--- src/rtl/fifo_buffer_if.sv ---
// Handshake and data bundle for the digest-capture byte FIFO.
// The producer/consumer side uses master; the FIFO itself uses slave.
interface fifo_buffer_if #(
    parameter int DATA_WIDTH = 8
);
    logic                  wr;
    logic                  rd;
    logic [DATA_WIDTH-1:0] din;
    logic                  empty;
    logic                  full;
    logic [DATA_WIDTH-1:0] dout;

    modport master (output wr, rd, din, input empty, full, dout);
    modport slave  (input wr, rd, din, output empty, full, dout);
endinterface

--- src/rtl/fifo_buffer.sv ---
// Synchronous byte FIFO that captures SHA-256 digest bytes and replays them in order.
// Occupancy is tracked by a counter, so pointer wrap never decides full/empty.
module fifo_buffer #(
    parameter int DATA_WIDTH = 8,
    parameter int ADDR_WIDTH = 5
) (
    input logic          clock,
    input logic          reset,
    fifo_buffer_if.slave bus
);
    localparam int DEPTH = 1 << ADDR_WIDTH;
    localparam logic [ADDR_WIDTH:0] DEPTH_CNT = DEPTH[ADDR_WIDTH:0];

    logic [DATA_WIDTH-1:0] mem [DEPTH];
    logic [ADDR_WIDTH-1:0] wptr;
    logic [ADDR_WIDTH-1:0] rptr;
    logic [ADDR_WIDTH:0]   count;
    logic [ADDR_WIDTH:0]   count_next;
    logic                  empty_q;
    logic                  full_q;
    logic [DATA_WIDTH-1:0] dout_q;
    logic                  do_wr;
    logic                  do_rd;

    // A read in the same cycle frees a slot, so a write while full still succeeds.
    assign do_rd = bus.rd & ~empty_q;
    assign do_wr = bus.wr & (~full_q | do_rd);

    always_comb begin
        count_next = count;
        if (do_wr && !do_rd) begin
            count_next = count + 1'b1;
        end else if (do_rd && !do_wr) begin
            count_next = count - 1'b1;
        end
    end

    // NOTE: sequential state uses non-blocking assignments so every register
    // samples pre-edge values, regardless of statement order.
    always_ff @(posedge clock) begin
        if (reset) begin
            wptr    <= '0;
            rptr    <= '0;
            count   <= '0;
            empty_q <= 1'b1;
            full_q  <= 1'b0;
            dout_q  <= '0;
        end else begin
            if (do_wr) begin
                wptr <= wptr + 1'b1;
            end
            if (do_rd) begin
                rptr   <= rptr + 1'b1;
                dout_q <= mem[rptr];
            end
            count   <= count_next;
            empty_q <= (count_next == '0);
            full_q  <= (count_next == DEPTH_CNT);
        end
    end

    // NOTE: the storage array is deliberately left out of reset; its contents are
    // never observable before being written, and this keeps it mappable to RAM.
    always_ff @(posedge clock) begin
        if (!reset && do_wr) begin
            mem[wptr] <= bus.din;
        end
    end

    assign bus.empty = empty_q;
    assign bus.full  = full_q;
    assign bus.dout  = dout_q;
endmodule

--- src/flat_wrapper.sv ---
// flat-port wrapper written by rule: the top's interface ports become plain ports
module fifo_buffer_flat 
#(
    parameter int DATA_WIDTH = 8,
    parameter int ADDR_WIDTH = 5
)
  (clock, reset, bus_wr, bus_rd, bus_din, bus_empty, bus_full, bus_dout);
  fifo_buffer_if #(.DATA_WIDTH(DATA_WIDTH)) bus_i ();
  input logic clock;
  input logic reset;
  input wire logic [$bits(bus_i.wr)-1:0] bus_wr;
  input wire logic [$bits(bus_i.rd)-1:0] bus_rd;
  input wire logic [$bits(bus_i.din)-1:0] bus_din;
  output wire logic [$bits(bus_i.empty)-1:0] bus_empty;
  output wire logic [$bits(bus_i.full)-1:0] bus_full;
  output wire logic [$bits(bus_i.dout)-1:0] bus_dout;
  assign bus_i.wr = bus_wr;
  assign bus_i.rd = bus_rd;
  assign bus_i.din = bus_din;
  assign bus_empty = bus_i.empty;
  assign bus_full = bus_i.full;
  assign bus_dout = bus_i.dout;
  fifo_buffer #(.DATA_WIDTH(DATA_WIDTH), .ADDR_WIDTH(ADDR_WIDTH)) u_core (.clock(clock), .reset(reset), .bus(bus_i));
endmodule
--- config.mk ---
export PLATFORM = asap7
export DESIGN_NAME = fifo_buffer_flat
export DESIGN_NICKNAME = d
export VERILOG_FILES = /design/src/rtl/fifo_buffer_if.sv /design/src/rtl/fifo_buffer.sv /design/src/flat_wrapper.sv
export SDC_FILE = /design/constraint.sdc
export NUM_CORES = 1
export LEC_CHECK = 0
export BUFFER_PORTS_ARGS = -buffer_cell BUFx4_ASAP7_75t_R
export CORE_MARGIN = 2
export CORE_UTILIZATION = 60
export CORNER = BC
export CTS_CLUSTER_DIAMETER = 10
export DETAILED_ROUTE_END_ITERATION = 10
export PLACE_DENSITY_LB_ADDON = 0.1
export SLEW_MARGIN = 5
export SYNTH_ARGS = -nofsm -noshare
export SYNTH_HDL_FRONTEND = slang
export SYNTH_SLANG_ARGS = --single-unit
--- constraint.sdc ---
# times in ps, capacitances in fF
create_clock -name clock -period 279 [get_ports clock]
set_input_delay 13.95 -clock clock [delete_from_list [all_inputs] [get_ports clock]]
set_output_delay 13.95 -clock clock [all_outputs]
set_load 1 [all_outputs]
After elaboration in Yosys (flattened, before gate mapping). Memory sizes are Yosys's and may differ from the RTL's. A register that Yosys moved wholly into a read port is not among the register bits. Index checks and enable logic that the tools add are counted.

Output and inout port bits: 10. Bits of input ports: 12. Bits in registers: 18. RAM bits: 256. Memories kept: 1.

Memories: u_core.mem (depth 32, bits a word 8, rd ports 1, clocked after Yosys merged registers in 1, write ports 1, line fifo_buffer.sv:14) `logic [DATA_WIDTH-1:0] mem [DEPTH];`.

Bitwise gates (word level): 5. Add/sub/neg operators: 4. Reduce and logical (&&, ||, !) cells: 7. Multiplexer cells: 4. Eq/ne operators: 1.

Operators with widths (number): $mux W6 (2); $add A5 B1 Y5 const B (2); $add A6 B1 Y6 const B (1); $eq A6 B6 Y1 const B (1); $logic_not A6 Y1 (1); $sub A6 B1 Y6 const B (1); $logic_and A1 B1 Y1 (3); $logic_not A1 Y1 (3); $and A1 B1 Y1 (2); $mux W1 (2); $not A1 Y1 (2); $or A1 B1 Y1 (1).

Depth between registers and ports, before layout. Gate-level depths: netlist of run 1.

Word-level depth: 9. Mapped depth: 8. Gate-level depth less buffers: 6.

Worst setup path before layout of run 1. OpenSTA, ideal clock, no wires.

Kind: register to register. From: register u_core.full_q (netlist: u_core.bus.full). To: memory u_core.mem[31][5]. Arrival: 193.6 ps. Slack: 70.3 ps. Required time: 263.9 ps. Buffers on the path: 2. Period minus slack after synthesis: 208.7 ps. Cell stages (with the launch flop): 8. Library setup time: 15.1 ps. Cells stage by stage: DFFHQNx1 > AOI21x1 > OR4x2 > OR3x1 > BUFx3 > BUFx6f > NAND2x1 > OA21x2.

Word-level cells in the longest chain between the ends: 6.

RTL lines: start: declaration (line fifo_buffer.sv:20) `logic full_q;`; start signal: assignment (line fifo_buffer.sv:58) `full_q <= (count_next == DEPTH_CNT);`; $not A1 Y1 (line fifo_buffer.sv:27) `assign do_wr = bus.wr & (~full_q | do_rd);`; $or A1 B1 Y1 (line fifo_buffer.sv:27); $and A1 B1 Y1 (line fifo_buffer.sv:27); $logic_and A1 B1 Y1 (line fifo_buffer.sv:65) `if (!reset && do_wr) begin`; $mux W1 (line fifo_buffer.sv:65); $mux W1 (not written as such) (line fifo_buffer.sv:66) `mem[wptr] <= bus.din;`; end: declaration (line fifo_buffer.sv:14).

No other way between the ends.

==> results of run 1 <==
[worst paths after layout]
path,startpoint,to,cells past startpoint
setup / recovery,u_core.rptr[0],u_core.bus.dout[2],8
hold / removal,bus_din[2],u_core.mem[18][2],4
setup reg to reg,u_core.rptr[0],u_core.bus.dout[2],8
hold reg to reg,u_core.mem[3][0],u_core.mem[3][0],1
[layout make-up]
cell class | count | area [sq um]
timing repair buffer | 74 | 6.867
sequential | 282 | 82.25
clock inverter | 1 | 0.3499
fill | 1612 | 111.3
inverter | 55 | 2.449
clock buffer | 58 | 7.932
tap | 130 | 3.791
multi-input combinational | 1006 | 96.83
[metrics by stage]
stage / util [%] / setup WS (ps) / power [mW]
finish: 64.29 / 17.89 / 3.634
global route: 64.29 / 17.50 / 3.720
CTS: 64.16 / 40.41 / 3.630
detailed placement: 60.71 / 45.22 / 2.418
global placement: 60.71 / 49.05 / 2.418
floorplan: - / 70.34 / 2.342
[flip-flops by register name, summed over array words and instances, names as in the netlist]
register	count
u_core.wptr	5
u_core.rptr	5
u_core.count	6
u_core.bus.full	1
u_core.mem	256
u_core.bus.empty	1
u_core.bus.dout	8
[cells in the final DEF, fill, tap and decap left out, types with 5 or more instances in the layout]
master,n
BUFx2,51
DFFHQNx1,281
AND3x1,16
INVx1,53
AO21x1,328
AND2x2,108
AND4x1,5
OA33x2,10
OR4x1,6
NOR2x1,250
BUFx3,14
BUFx4,26
AOI21x1,12
AO22x1,45
BUFx8,32
NOR2x2,12
AO21x2,24
AND2x4,26
OA21x2,16
XNOR2x2,10
OA211x2,29
NAND2x1,62
OR3x1,14
[per-layer routing]
metal,track usage [%],part of all wire (%),vias to the layer above
M7,0,0,-
M2,25.66,44,6974
M6,0,0.076,0
M1,-,-,4896
M5,1.524,1.7,2
M3,18.34,45,644
M4,2.088,9.5,60
[critical path, stage by stage (launching register included)]
cell      delay (ps)
DFFHQNx2          49
BUFx24            33
AND2x2            32
AO21x1            17
AO22x1            19
OA33x2            29
AO21x1            18
AOI21x1            8
BUFx2             14
[Yosys cell counts (3+ instances only)]
library cell,number,area [sq um]
AND3x1,16,1.400
BUFx3,23,2.012
OR4x2,4,0.4666
BUFx6f,18,2.624
OA33x2,10,1.458
XNOR2x2,10,1.604
BUFx2,67,4.884
OR3x4,4,0.5249
NOR2x2,12,1.750
AO21x1,328,28.69
NOR2x1,250,21.87
OA211x2,29,3.383
AO33x2,4,0.5832
OR2x2,3,0.2624
OR5x1,3,0.3499
OR3x1,14,1.225
DFFHQNx1,282,82.23
OA21x2,16,1.633
AO22x1,45,5.905
AOI21x1,12,1.400
AND2x4,19,2.770
AND4x1,5,0.5103
OR4x1,6,0.6124
OAI21x1,4,0.4666
AO21x2,24,2.449
NAND2x1,62,5.424
AND2x2,115,10.06
INVx1,53,2.318
[power by group through the flow]
stage               combinational (mW)  clock [mW]  sequential (mW)
finish                           0.631        1.24             1.76
global route                     0.656        1.30             1.77
CTS                              0.622        1.25             1.76
detailed placement               0.607           0             1.81
global placement                 0.607           0             1.81
floorplan                        0.543           0             1.80
[repair_timing]
| item | in CTS | in global routing |
|---|---|---|
| hold buffers | 34 | 0 |
| setup endpoints to repair | 0 | 3 |
| resized for setup | 0 | 7 |
| setup buffers | 0 | 0 |
| endpoints found under the hold margin | 262 | 0 |
[cell families (layout without fill, tap and decap cells)]
kind of cell              after synthesis  in the layout  share of synthesized area, %
and+or+nand+nor                       515            515                         24.94
xor gates and xnor gates               12             12                         1.009
buffers and inverters                 164            188                         6.337
AOI/OAI and AO/OA                     479            479                         24.61
DFF                                   282            282                         43.11
==> key figures, run 1 <==
Drt
  – M2 WL: ~1700 um
  – Via/cell ratio: slightly below 8
  – ANT nets after route: 0
  – M3 WL: 1777 um
  – Initial DRC Count: 360
  – Routed wire length: 3958 um
  – DR WL/cell: 2.465 um
  – M4 Routed Length: 376 um
  – Drt drc: 0
  – DRT Pass-1 Iters: 4
  – DR vias: 12580

Place
  – Post-DP HPWL: between 2000 and 2500 um
  – Placed insts: around 1500
  – Count of input and output buffers: 21
  – GPL Wtd Cong: 0.5681
  – Placed cell area: 189.3 sq um

Clocking
  – Skew-Pair Late Insertion Delay: 69 ps
  – H-Tree Depth: 2
  – Cts bufs inserted: 35
  – CTS tree: done
  – Clk root buf: BUFx4
  – Clock-pin slew on the worst setup and hold paths: approximately 12 ps
  – Clk sink count: 282
  – Max clock buf depth: 3

Logic synthesis
  – Flops & latches, synth: 282
  – Post-synth top flop: DFFHQNx1
  – Mapped Area: 190.7 sq um
  – Syn nets: 1464
  – Cell variety after synth: 38
  – Ys Warns: 1
  – Fraction of registers with async set/reset: 0%
  – Syn_area_per_cell: between 0.1 and 0.15 sq um
  – Seq/Total Area, Yosys: between 40% and 50%
  – Cells after Synth: 1452

Timing
  – RSZ-0062 raised after global routing: no
  – Max_slew headroom: about 66%
  – Setup Skew: 4.071 ps
  – Period Utilization, post-route: between 90% and 100%
  – Endpoints failing setup: 0
  – Slew Limit Fails: 0
  – Fmax: 3830 MHz
  – Minimum clock period: 261.1 ps
  – Worst-Margin Slew: 110.3 ps
  – Hold Vio Cnt, Final: 0
  – Setup TNS Final: 0 ps
  – Hold Slack: approximately 2.2 ps

Worst setup path
  – Critical path type: reg -> reg
  – Worst EP required: approximately 340 ps
  – Flop-to-flop setup slack: 18 ps
  – WP data arrival: 321 ps
  – Crit start category: flop
  – Maximum fanout along the worst path: 128
  – Crit. End Element: flop

Cells and area
  – Finished Cell Area: about 200 sq um
  – Diode count: 0
  – Nets: about 1500
  – Area Overhead vs Synth: 5.098%
  – Share of layout cells above drive strength 1: a little over a quarter
  – Cell Count, Final, Fillers Out: about 1600

Pwr
  – Switching power: a little over 0.9 mW
  – Switching Fraction: around a quarter
  – Sequential power share: about half
  – Cell Pwr Density: between 15000 and 20000 nW/um^2
  – Clock share of power: ~34%
  – Pleak: between 100 and 150 nW
  – IR drop worst, VDD: around 0.0050 V
  – Combinational power share: 17.4%
  – Power Internal: 2.706 mW

Floorplan
  – I/O pin count: 22
  – CORE AREA: 311.8 sq um
  – Die W: 21.83 um
  – Die Span Y: 21.83 um
  – Std-Cell Rows: 65
  – Initial Util: 61.17%
  – Area of the die: 476.5 sq um

GRT
  – GR Util All Layers: approximately 9.8%
  – Gr ovfl total: 0
  – Vias in the first global route: 11060
  – Pin count of the biggest net entering global routing: 129
  – Global-route wire length before repair: 6069 um

Outcome
  – Status: finished clean

Flow run
  – # Max-Cap Violations: 0

Hold path
  – Hold Path Class: in -> reg
Power figures use the tool's default switching activity.
==> run 2: changes to the inputs <==
==> constraint.sdc (replaced) <==
# times in ps, capacitances in fF
create_clock -name clock -period 279 [get_ports clock]
set_input_delay 41.85 -clock clock [delete_from_list [all_inputs] [get_ports clock]]
set_output_delay 41.85 -clock clock [all_outputs]
set_load 1 [all_outputs]
==> run 2 against run 1 <==
  * Utilization down 1.3 points
  * Critical path depth down 1
  * Setup slack better by 9.6 ps
  * Largest power group unchanged
  * Highest routed layer unchanged
  * Die area unchanged
  * Critical endpoint is now u_core.bus.dout[1]
==> key figures, run 2 (synthesis gave the netlist of run 1 again) <==
Worst setup path
  – RR Endpoint: u_core.bus.dout[1]
  – Largest delay share family, worst path: compound AO/OA/AOI/OAI gates
  – Crit. End Element: flop
  – Crit start category: flop
  – WP data arrival: 308 ps
  – Critical path buffer and inverter count: 1
  – CP most frequent cell: AO21x1
  – Worst EP required: approximately 340 ps
  – Crit path cell chain: BUFx6f -> AND2x2 -> AO21x1 -> AO22x1 -> OA33x2 -> AO21x1 -> AOI21x1
  – Flop-to-flop setup slack: 28 ps
  – R2R cell count: 7
  – CP max stage delay: 49 ps
  – Critical path type: reg -> reg
  – CP max stage cell: DFFHQNx2
  – Maximum fanout along the worst path: 71
  – Reg2reg start: u_core.rptr[0]

Cells and area
  – Share of layout cells above drive strength 1: 24.44%
  – Top reg by flops: u_core.mem
  – Most common cell after layout, fill and taps aside: AO21x1
  – Utilization after layout: 63.01%
  – Most frequent cells in the layout: 328 x AO21x1, 281 x DFFHQNx1, 250 x NOR2x1
  – Max reg flops: approximately 260
  – Diode count: 0
  – Reg area: roughly 82 sq um
  – Multi-input gate area: ~96 sq um
  – Area Overhead vs Synth: 3.004%
  – Fill cell count: 1638
  – Nets: 1431

Drt
  – DR vias: 12240
  – DRT Pass-1 Iters: 4
  – DR WL/cell: 2.346 um
  – Drt drc: 0
  – ANT nets after route: 0
  – M3 WL: 1624 um
  – Routed wire length: approximately 3700 um
  – Initial DRC Count: 325
  – M4 Routed Length: 362 um
  – M2 WL: 1625 um
  – Via/cell ratio: 7.813

Flow run
  – # Max-Cap Violations: 0

Timing
  – Minimum clock period: 251.5 ps
  – Max_slew headroom: around 64%
  – Endpoints failing setup: 0
  – Hold Slack: 3.766 ps
  – Period Utilization, post-route: between 90% and 100%
  – Hold Vio Cnt, Final: 0
  – Setup Skew: 4.935 ps
  – RSZ-0062 raised after global routing: no
  – Slew Limit Fails: 0
  – Fmax: 3977 MHz
  – Worst-Margin Slew: ~120 ps
  – Setup TNS Final: 0 ps

Clocking
  – Clk root buf: BUFx4
  – Max clock buf depth: 3
  – Clk sink count: 282
  – CTS tree: done
  – Clock-pin slew on the worst setup and hold paths: roughly 12 ps
  – Post-CTS setup buffers: 0
  – Skew-Pair Late Insertion Delay: about 70 ps
  – Cts bufs inserted: 35
  – H-Tree Depth: 2

GRT
  – Vias in the first global route: 10770
  – Global-route wire length before repair: 5702 um
  – Gr ovfl total: 0
  – Pin count of the biggest net entering global routing: 72
  – GR Util All Layers: 9.070%

Place
  – Count of input and output buffers: 21
  – Post-DP HPWL: 2315 um
  – GPL Wtd Cong: 0.5689

Floorplan
  – Initial Util: 61.17%
  – Std-Cell Rows: 65
  – I/O pin count: 22
  – Die W: 21.83 um
  – Area of the die: between 400 and 500 sq um
  – Die Span Y: 21.83 um
  – CORE AREA: 311.8 sq um

Hold path
  – Worst Hold Depth: 3
  – Hold Path Class: in -> reg
  – Endpoint, Worst Hold: u_core.bus.dout[1]
  – Hold_sp: bus_rd

Outcome
  – Status: finished clean

Pwr
  – Cell Pwr Density: 18100 nW/um^2
  – Pleak: 131.5 nW
  – IR drop worst, VDD: 0.004337 V
## run 2: worst reg2reg max path: stages (launching register included)
cell	delay, ps
DFFHQNx2	49
BUFx6f	30
AND2x2	63
AO21x1	16
AO22x1	22
OA33x2	32
AO21x1	20
AOI21x1	9
## run 2: per-layer routing
layer | vias up | part of all wire, % | GRT usage (%)
M5 | 6 | 1.6 | 1.399
M2 | 6714 | 44 | 24.06
M7 | - | 0 | 0
M4 | 59 | 9.9 | 1.959
M3 | 635 | 44 | 16.77
M6 | 0 | 0.054 | 0
M1 | 4821 | - | -
## run 2: metrics by stage
step	setup slack [ps]	total power [mW]	std cells	instance area [sq um]
after floorplan	70.32	2.342	1452	190.7
after global placement	53.59	2.403	1511	188.7
after detailed placement	52.01	2.403	1511	188.7
after CTS	50.38	3.563	1566	196.5
after global routing	27.32	3.643	1566	196.5
final	27.53	3.556	1566	196.5
## run 2: layout make-up
| cell class | instances | area share [%] |
|---|---|---|
| clock inverter | 1 | 0.03711 |
| timing repair buffer | 39 | 1.974 |
| clock buffer | 53 | 3.874 |
| sequential | 282 | 41.86 |
| tap | 130 | 1.930 |
| inverter | 55 | 1.247 |
| multi-input combinational | 1006 | 49.08 |
## run 2: what timing repair did
action	CTS	global route
resized for setup	0	0
hold buffers	1	0
hold endpoints to repair	5	0
## run 2: worst max-delay path by stage
stage / start / to / slack (ps) / cells past startpoint
final: u_core.rptr[0] / u_core.bus.dout[1] / 28 / 7
after global routing: u_core.rptr[0] / u_core.bus.dout[1] / 27 / 7
after CTS: u_core.rptr[0] / u_core.bus.dout[1] / 50 / 7
after detailed placement: u_core.bus.empty / u_core.mem[3][6] / 52 / 7
after global placement: u_core.rptr[0] / u_core.bus.dout[1] / 54 / 7
after floorplan: bus_rd / u_core.mem[31][5] / 70 / 8
## run 2: power breakdown
part           internal, mW  switching (mW)  total [mW]
clock network         0.667           0.533        1.20
registers              1.69          0.0782        1.76
logic                 0.307           0.285       0.592
==> run 3: changes to the inputs <==
--- a/config.mk
+++ b/config.mk
@@ -6,12 +6,13 @@
 export NUM_CORES = 1
 export LEC_CHECK = 0
 export BUFFER_PORTS_ARGS = -buffer_cell BUFx4_ASAP7_75t_R
-export CORE_MARGIN = 2
+export CORE_MARGIN = 1
 export CORE_UTILIZATION = 60
 export CORNER = BC
 export CTS_CLUSTER_DIAMETER = 10
 export DETAILED_ROUTE_END_ITERATION = 10
 export PLACE_DENSITY_LB_ADDON = 0.1
+export RECOVER_POWER = 100
 export SLEW_MARGIN = 5
 export SYNTH_ARGS = -nofsm -noshare
 export SYNTH_HDL_FRONTEND = slang
==> run 3 against run 2 <==
  * Total power rose by 1.2%
  * Design area fell by 0.50%
  * Routed wire length fell by 2.9%
  * Combinational power barely moved
  * Largest cell class unchanged
  * Critical endpoint is now u_core.bus.dout[5]
  * Via count fell by 0.75%
  * Setup slack improved by 4.1 ps
  * Highest routed layer is now M5
==> key figures, run 3 (synthesis gave the netlist of run 1 again) <==
Outcome
  – Status: finished clean

Cells and area
  – Diode count: 0
  – Most common cell after layout, fill and taps aside: AO21x1
  – Share of layout cells above drive strength 1: 23.68%
  – Area Overhead vs Synth: 2.484%
  – Cell Count, Final, Fillers Out: 1574
  – Max reg flops: about 260
  – Finished Cell Area: 195.5 sq um
  – Top reg by flops: u_core.mem
  – Most frequent cells in the layout: 328 x AO21x1, 282 x DFFHQNx1, 261 x NOR2x1
  – Nets: approximately 1400
  – Fill cell count: 1643

Timing
  – Hold Vio Cnt, Final: 0
  – Slew Limit Fails: 0
  – Hold Slack: roughly 3.7 ps
  – Fmax: 4042 MHz
  – RSZ-0062 raised after global routing: no
  – Setup Skew: roughly 5.3 ps
  – Worst-Margin Slew: between 100 and 150 ps
  – Max_slew headroom: between 60% and 70%
  – Minimum clock period: 247.4 ps
  – Endpoints failing setup: 0
  – Setup TNS Final: 0 ps
  – Period Utilization, post-route: 88.67%
  – Final Worst Setup Slack: approximately 32 ps

Worst setup path
  – Maximum fanout along the worst path: 21
  – CP max stage cell: DFFHQNx1
  – Crit. End Element: flop
  – Worst EP required: about 340 ps
  – WP data arrival: approximately 300 ps
  – CP most frequent cell: AO21x1
  – Crit path cell chain: INVx1 -> BUFx2 -> AO21x1 -> AO22x1 -> OA33x2 -> AO21x1 -> AOI21x1
  – CP max stage delay: 56 ps
  – Crit start category: flop
  – Critical path type: reg -> reg

Floorplan
  – I/O pin count: 22
  – Area of the die: 393.2 sq um
  – Die W: 19.83 um
  – CORE AREA: 311.8 sq um
  – Die Span Y: 19.83 um
  – Initial Util: between 60% and 70%
  – Std-Cell Rows: 65

Drt
  – DR vias: between 10000 and 15000
  – Drt drc: 0
  – Routed wire length: 3568 um
  – Via/cell ratio: 7.715
  – Initial DRC Count: between 200 and 250
  – DR WL/cell: 2.267 um
  – M4 Routed Length: 354 um
  – DRT Pass-1 Iters: 4
  – M2 WL: 1569 um
  – ANT nets after route: 0
  – M3 WL: 1593 um

Clocking
  – CTS hold repair buffers: 1
  – Cts bufs inserted: 34
  – CTS tree: done
  – Clock-pin slew on the worst setup and hold paths: 12 ps
  – Clk root buf: BUFx4
  – Clk sink count: 282
  – H-Tree Depth: 2
  – Post-CTS setup buffers: 0
  – Skew-Pair Late Insertion Delay: between 70 and 80 ps
  – Max clock buf depth: 3
  – Post-cts resize count: 0

Place
  – Count of input and output buffers: 21
  – Placement Setup Slack: 40.35 ps
  – Placed cell area: around 190 sq um
  – GPL Wtd Cong: around 0.57
  – Placed insts: about 1500
  – Post-DP HPWL: 2303 um

GRT
  – Global-route wire length before repair: 5573 um
  – Gr ovfl total: 0
  – Pin count of the biggest net entering global routing: 46
  – Vias in the first global route: 10810
  – GR Util All Layers: 10.99%

Pwr
  – IR drop worst, VDD: 0.004403 V
  – Pleak: 130.3 nW
  – Cell Pwr Density: 18410 nW/um^2

Flow run
  – # Max-Cap Violations: 0

Hold path
  – Hold Path Class: in -> reg
## run 3: cell count changes in the layout (fill, tap and decap cells not counted), moves of 2 or more
cell and delta:
BUFx2 +5, AND2x2 +19, BUFx4f +2, NOR2x1 +11, AND2x4 -19, OR4x2 -4
OR4x1 +4, NOR2x2 -11
## run 3: worst max-delay path: cells and delay by family, from the launching register on
family          cells  cell delay, ps
buf+inv             2              65
compound gates      5             105
flops               1              56
## run 3: per-stage QoR
stage          util [%]  total power [mW]
6_report          62.69             3.598
5_1_grt           62.69             3.686
4_1_cts           63.29             3.614
3_5_place_dp      60.65             2.408
3_3_place_gp      60.65             2.407
2_1_floorplan         -             2.342
## run 3: layout make-up
class                   instances  area, sq um  share of cell area (%)
well taps                     130        3.791                   1.939
inverters                      55        2.435                   1.246
multi-input cells            1006        94.55                   48.37
clock buffers                  57        8.150                   4.169
repair buffers                 44        4.316                   2.208
flip-flops and latches        282        82.23                   42.07
## run 3: report_power, final
group	switching [mW]	internal (mW)	total, mW	leakage [nW]
sequential	0.0748	1.69	1.76	37.0
clock	0.532	0.711	1.24	6.75
combinational	0.283	0.312	0.595	86.6
total	0.890	2.71	3.60	130
## run 3: routing by layer
layer	vias to the layer above	share of wire, %	track usage (%)
M1	4833	-	-
M2	6641	44	29.30
M3	616	45	20.35
M4	53	9.9	2.401
M5	0	1.4	1.699
M6	0	0	0
M7	-	0	0
## run 3: path summary, 6_finish.rpt
kind | start | end | slack, ps | cells after the start
worst min register to register | u_core.mem[3][2] | u_core.mem[3][2] | 36 | 1
worst max register to register | u_core.rptr[0] | u_core.bus.dout[5] | 32 | 7
worst max-delay path | u_core.rptr[0] | u_core.bus.dout[5] | 32 | 7
worst min-delay path | reset | u_core.bus.dout[1] | 4 | 3
